<file path="config.mk">
export PLATFORM = asap7
export DESIGN_NAME = memory_inhibit_sequencer
export DESIGN_NICKNAME = d
export VERILOG_FILES = /design/src/rtl/memory_inhibit_sequencer.sv
export SDC_FILE = /design/constraint.sdc
export NUM_CORES = 1
export LEC_CHECK = 0
export BUFFER_PORTS_ARGS = -buffer_cell BUFx4_ASAP7_75t_R
export CORE_UTILIZATION = 56
export CORNER = TC
export CTS_CLUSTER_SIZE = 28
export DETAILED_ROUTE_END_ITERATION = 7
export PLACE_DENSITY = 0.81
export SYNTH_ARGS = -nofsm -noshare
export SYNTH_HDL_FRONTEND = slang
export SYNTH_SLANG_ARGS = --single-unit
</file>
<file path="constraint.sdc">
# times in ps, capacitances in fF
create_clock -name clk -period 350 [get_ports clk]
set_input_delay 52.5 -clock clk [delete_from_list [all_inputs] [get_ports clk]]
set_output_delay 52.5 -clock clk [all_outputs]
set_load 2 [all_outputs]
</file>
<file path="src/rtl/memory_inhibit_sequencer.sv">
`default_nettype none
// ============================================================================
// Module      : memory_inhibit_sequencer
// Description : Core-memory write-back sequencer. Latches one duplex side of
//               buffer-register bits and times the inhibit and write-current
//               drivers of the addressed module.
// Revision    : 1.0 - initial release
// ============================================================================
module memory_inhibit_sequencer #(
    parameter int T_SETUP   = 2,
    parameter int T_WRITE   = 4,
    parameter int T_RECOVER = 2
) (
    input  logic       clk,
    input  logic       rst_n,
    input  logic       WRST,
    input  logic       WABT,
    input  logic [2:0] MSEL,
    input  logic       BRA6,
    input  logic       BRA9,
    input  logic       BRA12,
    input  logic       BRA14,
    input  logic       BRB6,
    input  logic       BRB9,
    input  logic       BRB12,
    input  logic       BRB14,
    output logic [7:0] ID6,
    output logic [7:0] ID9,
    output logic [7:0] ID12,
    output logic [7:0] ID14,
    output logic [7:0] WRCUR,
    output logic       BUSY,
    output logic       WDONE
);

    localparam int c_cnt_w = 8;

    localparam logic [1:0] c_st_idle    = 2'd0;
    localparam logic [1:0] c_st_inhib   = 2'd1;
    localparam logic [1:0] c_st_write   = 2'd2;
    localparam logic [1:0] c_st_recover = 2'd3;

    localparam logic [c_cnt_w-1:0] c_ld_setup   = c_cnt_w'(T_SETUP - 1);
    localparam logic [c_cnt_w-1:0] c_ld_write   = c_cnt_w'(T_WRITE - 1);
    localparam logic [c_cnt_w-1:0] c_ld_recover = c_cnt_w'(T_RECOVER - 1);

    logic [1:0]         state_q, state_d;
    logic [c_cnt_w-1:0] cnt_q, cnt_d;
    logic [2:0]         msel_q, msel_d;
    logic [3:0]         bits_q, bits_d;   // {b14, b12, b9, b6}
    logic [7:0]         id6_q, id6_d, id9_q, id9_d, id12_q, id12_d, id14_q, id14_d;
    logic [7:0]         wrcur_q, wrcur_d;
    logic               busy_q, busy_d;
    logic               wdone_q, wdone_d;
    logic [7:0]         w_sel;

    // State register, including the registered copies of every output
    always_ff @(posedge clk or negedge rst_n) begin
        if (!rst_n) begin
            state_q <= c_st_idle;
            cnt_q   <= '0;
            msel_q  <= '0;
            bits_q  <= '0;
            id6_q   <= '0;
            id9_q   <= '0;
            id12_q  <= '0;
            id14_q  <= '0;
            wrcur_q <= '0;
            busy_q  <= 1'b0;
            wdone_q <= 1'b0;
        end else begin
            state_q <= state_d;
            cnt_q   <= cnt_d;
            msel_q  <= msel_d;
            bits_q  <= bits_d;
            id6_q   <= id6_d;
            id9_q   <= id9_d;
            id12_q  <= id12_d;
            id14_q  <= id14_d;
            wrcur_q <= wrcur_d;
            busy_q  <= busy_d;
            wdone_q <= wdone_d;
        end
    end

    // Next-state logic; abort takes priority over phase expiry
    always_comb begin
        state_d = state_q;
        cnt_d   = cnt_q;
        msel_d  = msel_q;
        bits_d  = bits_q;
        case (state_q)
            c_st_idle: begin
                if (WRST) begin
                    msel_d  = MSEL;
                    bits_d  = MSEL[0] ? {BRB14, BRB12, BRB9, BRB6}
                                      : {BRA14, BRA12, BRA9, BRA6};
                    state_d = c_st_inhib;
                    cnt_d   = c_ld_setup;
                end
            end
            c_st_inhib: begin
                if (WABT) begin
                    state_d = c_st_recover;
                    cnt_d   = c_ld_recover;
                end else if (cnt_q == '0) begin
                    state_d = c_st_write;
                    cnt_d   = c_ld_write;
                end else begin
                    cnt_d = cnt_q - 1'b1;
                end
            end
            c_st_write: begin
                if (WABT || (cnt_q == '0)) begin
                    state_d = c_st_recover;
                    cnt_d   = c_ld_recover;
                end else begin
                    cnt_d = cnt_q - 1'b1;
                end
            end
            c_st_recover: begin
                if (cnt_q == '0) begin
                    state_d = c_st_idle;
                end else begin
                    cnt_d = cnt_q - 1'b1;
                end
            end
            default: begin
                state_d = c_st_idle;
                cnt_d   = '0;
            end
        endcase
    end

    // Outputs are decoded from the next state so they appear on the same edge
    always_comb begin
        w_sel   = 8'b1 << msel_d;
        busy_d  = (state_d != c_st_idle);
        id6_d   = (busy_d && !bits_d[0]) ? w_sel : 8'h00;
        id9_d   = (busy_d && !bits_d[1]) ? w_sel : 8'h00;
        id12_d  = (busy_d && !bits_d[2]) ? w_sel : 8'h00;
        id14_d  = (busy_d && !bits_d[3]) ? w_sel : 8'h00;
        wrcur_d = (state_d == c_st_write) ? w_sel : 8'h00;
        wdone_d = (state_q == c_st_recover) && (state_d == c_st_idle);
    end

    assign ID6   = id6_q;
    assign ID9   = id9_q;
    assign ID12  = id12_q;
    assign ID14  = id14_q;
    assign WRCUR = wrcur_q;
    assign BUSY  = busy_q;
    assign WDONE = wdone_q;

endmodule
`default_nettype wire

</file>
==> impl_metrics.csv, run 1 <==
group,metric,value,unit
outcome,status,"finished, final reports clean",
pwr,ir_worst_vdd,3.88,mV
setup_path,crit_family,"simple AND/OR/NAND/NOR gates",
place,io_buffers,56,
layout,drive_gt1_frac,0.388,
layout,fillCellCount,365,
cts,cts_tree,"done",
cts,cts_buffers,9,
cts,clock_sinks,59,
logic_synthesis,mappedNetlistArea,41.5,sq um
setup_path,r2r-start,"state_q[1]",
timing,whs,7.49,ps
hold_path,min_path_type,"in -> async",
detailed_routing,drc_errors,0,
logic_synthesis,ys_seq_area_frac,0.539,
cts,clkLatencyLatePin,61,ps
floorplanning,die_x,10.6,um
setup_path,r2r_setup_slack,16,ps
timing,min_period,334,ps
place,gp_congestion,0.557,
cts,post-cts-setup-buffers,0,
timing,worstMarginPinSlew,148,ps
timing,period_share,0.955,
detailed_routing,drt-wirelength-per-cell,1.59,um
global_route,grt_max_degree,60,
floorplanning,std_cell_rows,31,
detailed_routing,drtPass1Iterations,4,
setup_path,crit_arrival,378,ps
timing,finalHoldViolCount,0,
cts,cts_buffer_depth,2,
setup_path,reg2reg_to,"WRCUR[5]",
cts,clk_pin_slew_worst_paths,29,ps
layout,nets,390,
place,placed_cells,426,
layout,diodes,0,
setup_path,path_cells,"NAND3x2 > NAND2x1 > OAI21x1 > INVx2 > AND4x2",
global_route,grt_pass1_vias,2573,
logic_synthesis,synth_flop_cell,"DFFASRHQNx1",
place,dp_hpwl,511,um
logic_synthesis,syn_inst,261,
setup_path,crit_buf_inv,1,
global_route,grt_use_total,0.0827,
timing,finalSetupViolCount,0,
timing,rsz0062_at_grt,"no",
pwr,power.density,12800,nW/um^2
floorplanning,die_h,10.6,um
floorplanning,die_area,113,sq um
detailed_routing,routed_via_density,6.13,
timing,slew-limit-headroom,0.539,
setup_path,setup.worst_path.start_class,"flop",
pwr,cellLeakagePower,40.0,nW
timing,slew_violations,0,
setup_path,crit_type,"reg -> reg",
floorplanning,initial_utilization,0.581,
setup_path,end_kind,"flop",
detailed_routing,first_iter_violations,102,
logic_synthesis,ys_warn_count,1,
detailed_routing,drt_wl_total,702,um
setup_path,slowest_stage,"DFFASRHQNx1",
logic_synthesis,synthArstFlopShare,1.00,
global_route,grt_pass1_wl,1.18,mm
setup_path,reg2reg_depth,5,
logic_synthesis,yosysUniqueCellTypes,33,
logic_synthesis,synth-seq-cells,59,
detailed_routing,antenna_left,0,
setup_path,cp_max_fo,21,
job,cap_violations,0,
timing,timing.fmax,2990,MHz
timing,finalClockSkew,4.90,ps
timing,fin_tns_setup,0,ps
floorplanning,coreArea,71.4,sq um
cts,clockRootBuffer,"BUFx2",
layout,syn_to_final_growth,24.8,%
floorplanning,ios,57,
global_route,grt_overflow,0,
setup_path,crit_required,394,ps
detailed_routing,vias,2704,
cts,h-tree-depth,3,
logic_synthesis,avgSynthCellArea,0.159,sq um
layout,final_cells,441,
setup_path,slowest_delay,98,ps
==> sequential cells by signal, summed over array words and instances, names as in the netlist <==
register and flops:
ID6 8, ID9 8, cnt_q 8, WDONE 1
ID12 8, WRCUR 8, bits_q 4, BUSY 1
msel_q 3, state_q 2, ID14 8
==> layout by cell type (no fill, tap or decap), types with 2 or more instances in the layout <==
cell / synthesis / routed
BUFx2: 9 / 9
AND3x1: 7 / 7
NAND2x1: 12 / 12
AO32x1: 2 / 2
TIEHIx1: 1 / 59
DFFASRHQNx1: 59 / 59
INVx1: 55 / 55
OA31x2: 2 / 2
BUFx3: 4 / 7
NOR2x1: 2 / 2
BUFx4: 0 / 56
OR2x2: 3 / 3
NAND3x1: 2 / 2
AO21x1: 3 / 3
OR3x1: 4 / 4
AOI21x1: 7 / 7
OA21x2: 5 / 5
AO211x2: 4 / 4
OA211x2: 2 / 2
AND2x2: 12 / 12
AND4x2: 32 / 32
INVx3: 0 / 3
OAI21x1: 7 / 7
BUFx10: 0 / 2
AOI211x1: 3 / 3
AND4x1: 9 / 9
==> cell families after synthesis <==
| group | count (synthesis) | share of synthesized area |
|---|---|---|
| other cells | 1 | 0.00105 |
| compound gates | 37 | 0.124 |
| buf+inv | 76 | 0.109 |
| flops | 59 | 0.539 |
| simple gates | 88 | 0.228 |
==> worst max path at each step <==
stage | startpoint | endpoint | slack [ps] | depth (start not counted)
2_1_floorplan | cnt_q[5] | ID12[0] | 81 | 6
3_3_place_gp | state_q[1] | WRCUR[3] | 24 | 4
3_5_place_dp | state_q[1] | WRCUR[6] | 17 | 4
4_1_cts | state_q[1] | ID14[2] | 14 | 4
5_1_grt | state_q[1] | ID9[5] | 3 | 5
6_report | state_q[1] | WRCUR[5] | 16 | 5
==> through the flow <==
step	util	power [W]	setup slack, ps	cell area (sq um)
4_1_cts	0.726	0.000662	13.6	51.8
3_5_place_dp	0.705	0.000531	16.8	50.3
2_1_floorplan	-	0.000498	80.9	44.1
6_report	0.726	0.000662	15.7	51.8
5_1_grt	0.726	0.000687	2.91	51.8
3_3_place_gp	0.705	0.000527	24.3	50.3
==> final cells by class <==
type                       instances  area, sq um  area share
sequential                        59         22.4       0.432
multi-input combinational        125         14.6       0.282
timing repair buffer              64         6.47       0.125
tie                               59         2.58      0.0498
inverter                          57         2.54      0.0489
tap                               62         1.81      0.0349
clock buffer                      12         1.24      0.0239
clock inverter                     3        0.233     0.00450
==> layer usage <==
| metal | share of wire | GRT usage | wire (um) | vias up |
|---|---|---|---|---|
| M4 | 0.11 | 0.0276 | 77 | 46 |
| M7 | 0 | 0 | 0 | - |
| M2 | 0.34 | 0.180 | 237 | 1436 |
| M1 | - | - | - | 1031 |
| M3 | 0.50 | 0.163 | 352 | 191 |
| M6 | 0 | 0 | 0 | 0 |
| M5 | 0.048 | 0.0374 | 34 | 0 |
==> Yosys cell counts, types with 4 or more instances <==
cell	instances	area share
INVx1	55	0.058
OA21x2	5	0.012
AND2x2	12	0.025
DFFASRHQNx1	59	0.54
OAI21x1	7	0.020
BUFx3	4	0.0084
AO211x2	4	0.022
AOI21x1	7	0.020
AND4x1	9	0.022
AND4x2	32	0.090
BUFx2	9	0.016
NAND2x1	12	0.025
OR3x1	4	0.0084
AND3x1	7	0.015
BUFx6f	5	0.018
==> power breakdown <==
part | total, W | leakage (nW) | internal (W) | switching (W)
Combinational | 0.000296 | 29.1 | 0.000122 | 0.000174
Clock | 0.000134 | 1.72 | 0.0000625 | 0.0000714
Sequential | 0.000233 | 9.16 | 0.000197 | 0.0000355
==> what timing repair did <==
item / 4_1_cts / 5_1_grt
gates resized for setup: 0 / 1
setup endpoints to repair: 0 / 16
hold buffers: 0 / 0
Note: power is estimated with default switching activity, not from simulation.
==> run 2, diff against run 1 <==
Settings changed: BUFFER_PORTS_ARGS -buffer_cell BUFx4_ASAP7_75t_R to not set, CORE_UTILIZATION 56 to 63, DONT_BUFFER_PORTS set to 1, GPL_TIMING_DRIVEN set to 0.
==> impl_metrics.csv, run 2 (synthesized netlist as in run 1, its figures left out) <==
group,metric,value,unit
timing,finalHoldViolCount,0,
global_route,grt_pass1_vias,2295,
pwr,cellLeakagePower,31.6,nW
cts,clock_sinks,59,
cts,cts_tree,"done",
detailed_routing,drt_wl_total,676,um
layout,syn_to_final_growth,14.4,%
floorplanning,die_x,10.1,um
detailed_routing,drt-wirelength-per-cell,1.71,um
timing,slew_violations,0,
setup_path,crit_required,393,ps
cts,cts_resized,0,
cts,post-cts-setup-buffers,0,
detailed_routing,antenna_left,0,
cts,clkLatencyLatePin,62,ps
timing,min_period,295,ps
place,placed_cells,377,
layout,final_cell_mix,"59 x DFFASRHQNx1, 59 x TIEHIx1, 55 x INVx1",
setup_path,cp_max_fo,10,
pwr,power.density,14100,nW/um^2
job,cap_violations,0,
cts,cts_buffers,9,
setup_path,slowest_stage,"DFFASRHQNx1",
global_route,grt_pass1_wl,1.10,mm
timing,period_share,0.842,
floorplanning,ios,57,
layout,nets,347,
layout,fillCellCount,315,
layout,diodes,0,
timing,timing.fmax,3390,MHz
timing,slew-limit-headroom,0.205,
cts,clk_pin_slew_worst_paths,29,ps
floorplanning,std_cell_rows,29,
place,io_buffers,0,
detailed_routing,first_iter_violations,58,
floorplanning,initial_utilization,0.659,
setup_path,crit_buf_inv,2,
detailed_routing,routed_via_density,6.34,
cts,cts_buffer_depth,2,
floorplanning,coreArea,63.0,sq um
detailed_routing,drc_errors,0,
cts,h-tree-depth,3,
setup_path,crit_arrival,338,ps
setup_path,crit_type,"reg -> reg",
timing,rsz0062_at_grt,"no",
global_route,grt_overflow,0,
global_route,grt_use_total,0.0866,
setup_path,end_kind,"flop",
detailed_routing,drtPass1Iterations,4,
hold_path,min_path_type,"in -> reg",
floorplanning,die_h,10.1,um
setup_path,path_cells,"AND3x2 > BUFx6f > AO32x1 > BUFx6f > AOI21x1 > AND4x2",
setup_path,setup.worst_path.start_class,"flop",
place,dp_hpwl,490,um
layout,final_cells,395,
pwr,ir_worst_vdd,4.14,mV
timing,fin_tns_setup,0,ps
setup_path,crit_family,"flip-flops",
timing,finalSetupViolCount,0,
place,gp_congestion,0.550,
timing,finalClockSkew,5.54,ps
global_route,grt_max_degree,60,
timing,worstMarginPinSlew,255,ps
setup_path,critPathMostFrequentCell,"BUFx6f",
outcome,status,"finished, final reports clean",
setup_path,slowest_delay,81,ps
layout,drive_gt1_frac,0.312,
cts,clockRootBuffer,"BUFx2",
detailed_routing,vias,2505,
floorplanning,die_area,102,sq um
[run 2: cell types whose count changed in the layout (fill, tap and decap cells not counted), moves of 3 or more]
cell    previous run  this run
BUFx6f             1         5
INVx3              3         0
BUFx4             56         0
BUFx2              9        22
BUFx3              7         4
[run 2: path summary, 6_finish.rpt]
path | startpoint | endpoint | slack (ps) | cells past startpoint
min in group asynchronous | rst_n | state_q[0] | 35 | 1
max in group asynchronous | rst_n | bits_q[0] | 258 | 1
hold / removal | WABT | state_q[1] | 8 | 3
hold reg to reg | cnt_q[0] | cnt_q[0] | 69 | 1
setup reg to reg | cnt_q[5] | ID12[5] | 55 | 6
setup / recovery | cnt_q[5] | ID12[5] | 55 | 6
[run 2: worst min-delay path, delay by kind of cell]
kind	cells	cell delay, ps
AOI/OAI and AO/OA	2	25
and+or+nand+nor	1	10
[run 2: layout make-up]
| type | instances | area (sq um) | share of cell area |
|---|---|---|---|
| clock buffer | 14 | 1.41 | 0.0298 |
| sequential | 59 | 22.4 | 0.471 |
| tie | 59 | 2.58 | 0.0543 |
| inverter | 57 | 2.52 | 0.0531 |
| tap | 58 | 1.69 | 0.0356 |
| clock inverter | 2 | 0.175 | 0.00368 |
| multi-input combinational | 125 | 14.6 | 0.307 |
| buffer | 19 | 2.00 | 0.0421 |
| timing repair buffer | 2 | 0.146 | 0.00307 |
[run 2: report_power, final]
part           total (W)  internal, W  switching, W
Sequential      0.000225     0.000197     0.0000281
Clock           0.000142    0.0000694     0.0000721
Combinational   0.000305     0.000123      0.000181
[run 2: repair_timing]
| item | 4_1_cts | 5_1_grt |
|---|---|---|
| endpoints found under the hold margin | 60 | 0 |
| endpoints found under the setup margin | 0 | 0 |
| hold buffers | 2 | 0 |
[run 2: per-layer routing]
metal | wire length, um | up-vias | global-route usage
M7 | 0 | - | 0
M5 | 35 | 0 | 0.0406
M6 | 0 | 0 | 0
M2 | 227 | 1346 | 0.187
M4 | 96 | 36 | 0.0438
M1 | - | 946 | -
M3 | 318 | 177 | 0.159
[run 2: metrics by stage]
stage | cell area [sq um] | hold slack (ps) | power (W) | worst slack, ps | util
after detailed placement | 45.8 | 32.4 | 0.000530 | 60.0 | 0.726
final | 47.5 | 7.94 | 0.000671 | 55.4 | 0.754
after global placement | 45.8 | 32.3 | 0.000525 | 60.1 | 0.726
after CTS | 47.5 | 5.41 | 0.000672 | 55.1 | 0.754
after global routing | 47.5 | 2.11 | 0.000696 | 46.6 | 0.754
after floorplan | 44.1 | 31.3 | 0.000498 | 80.9 | -
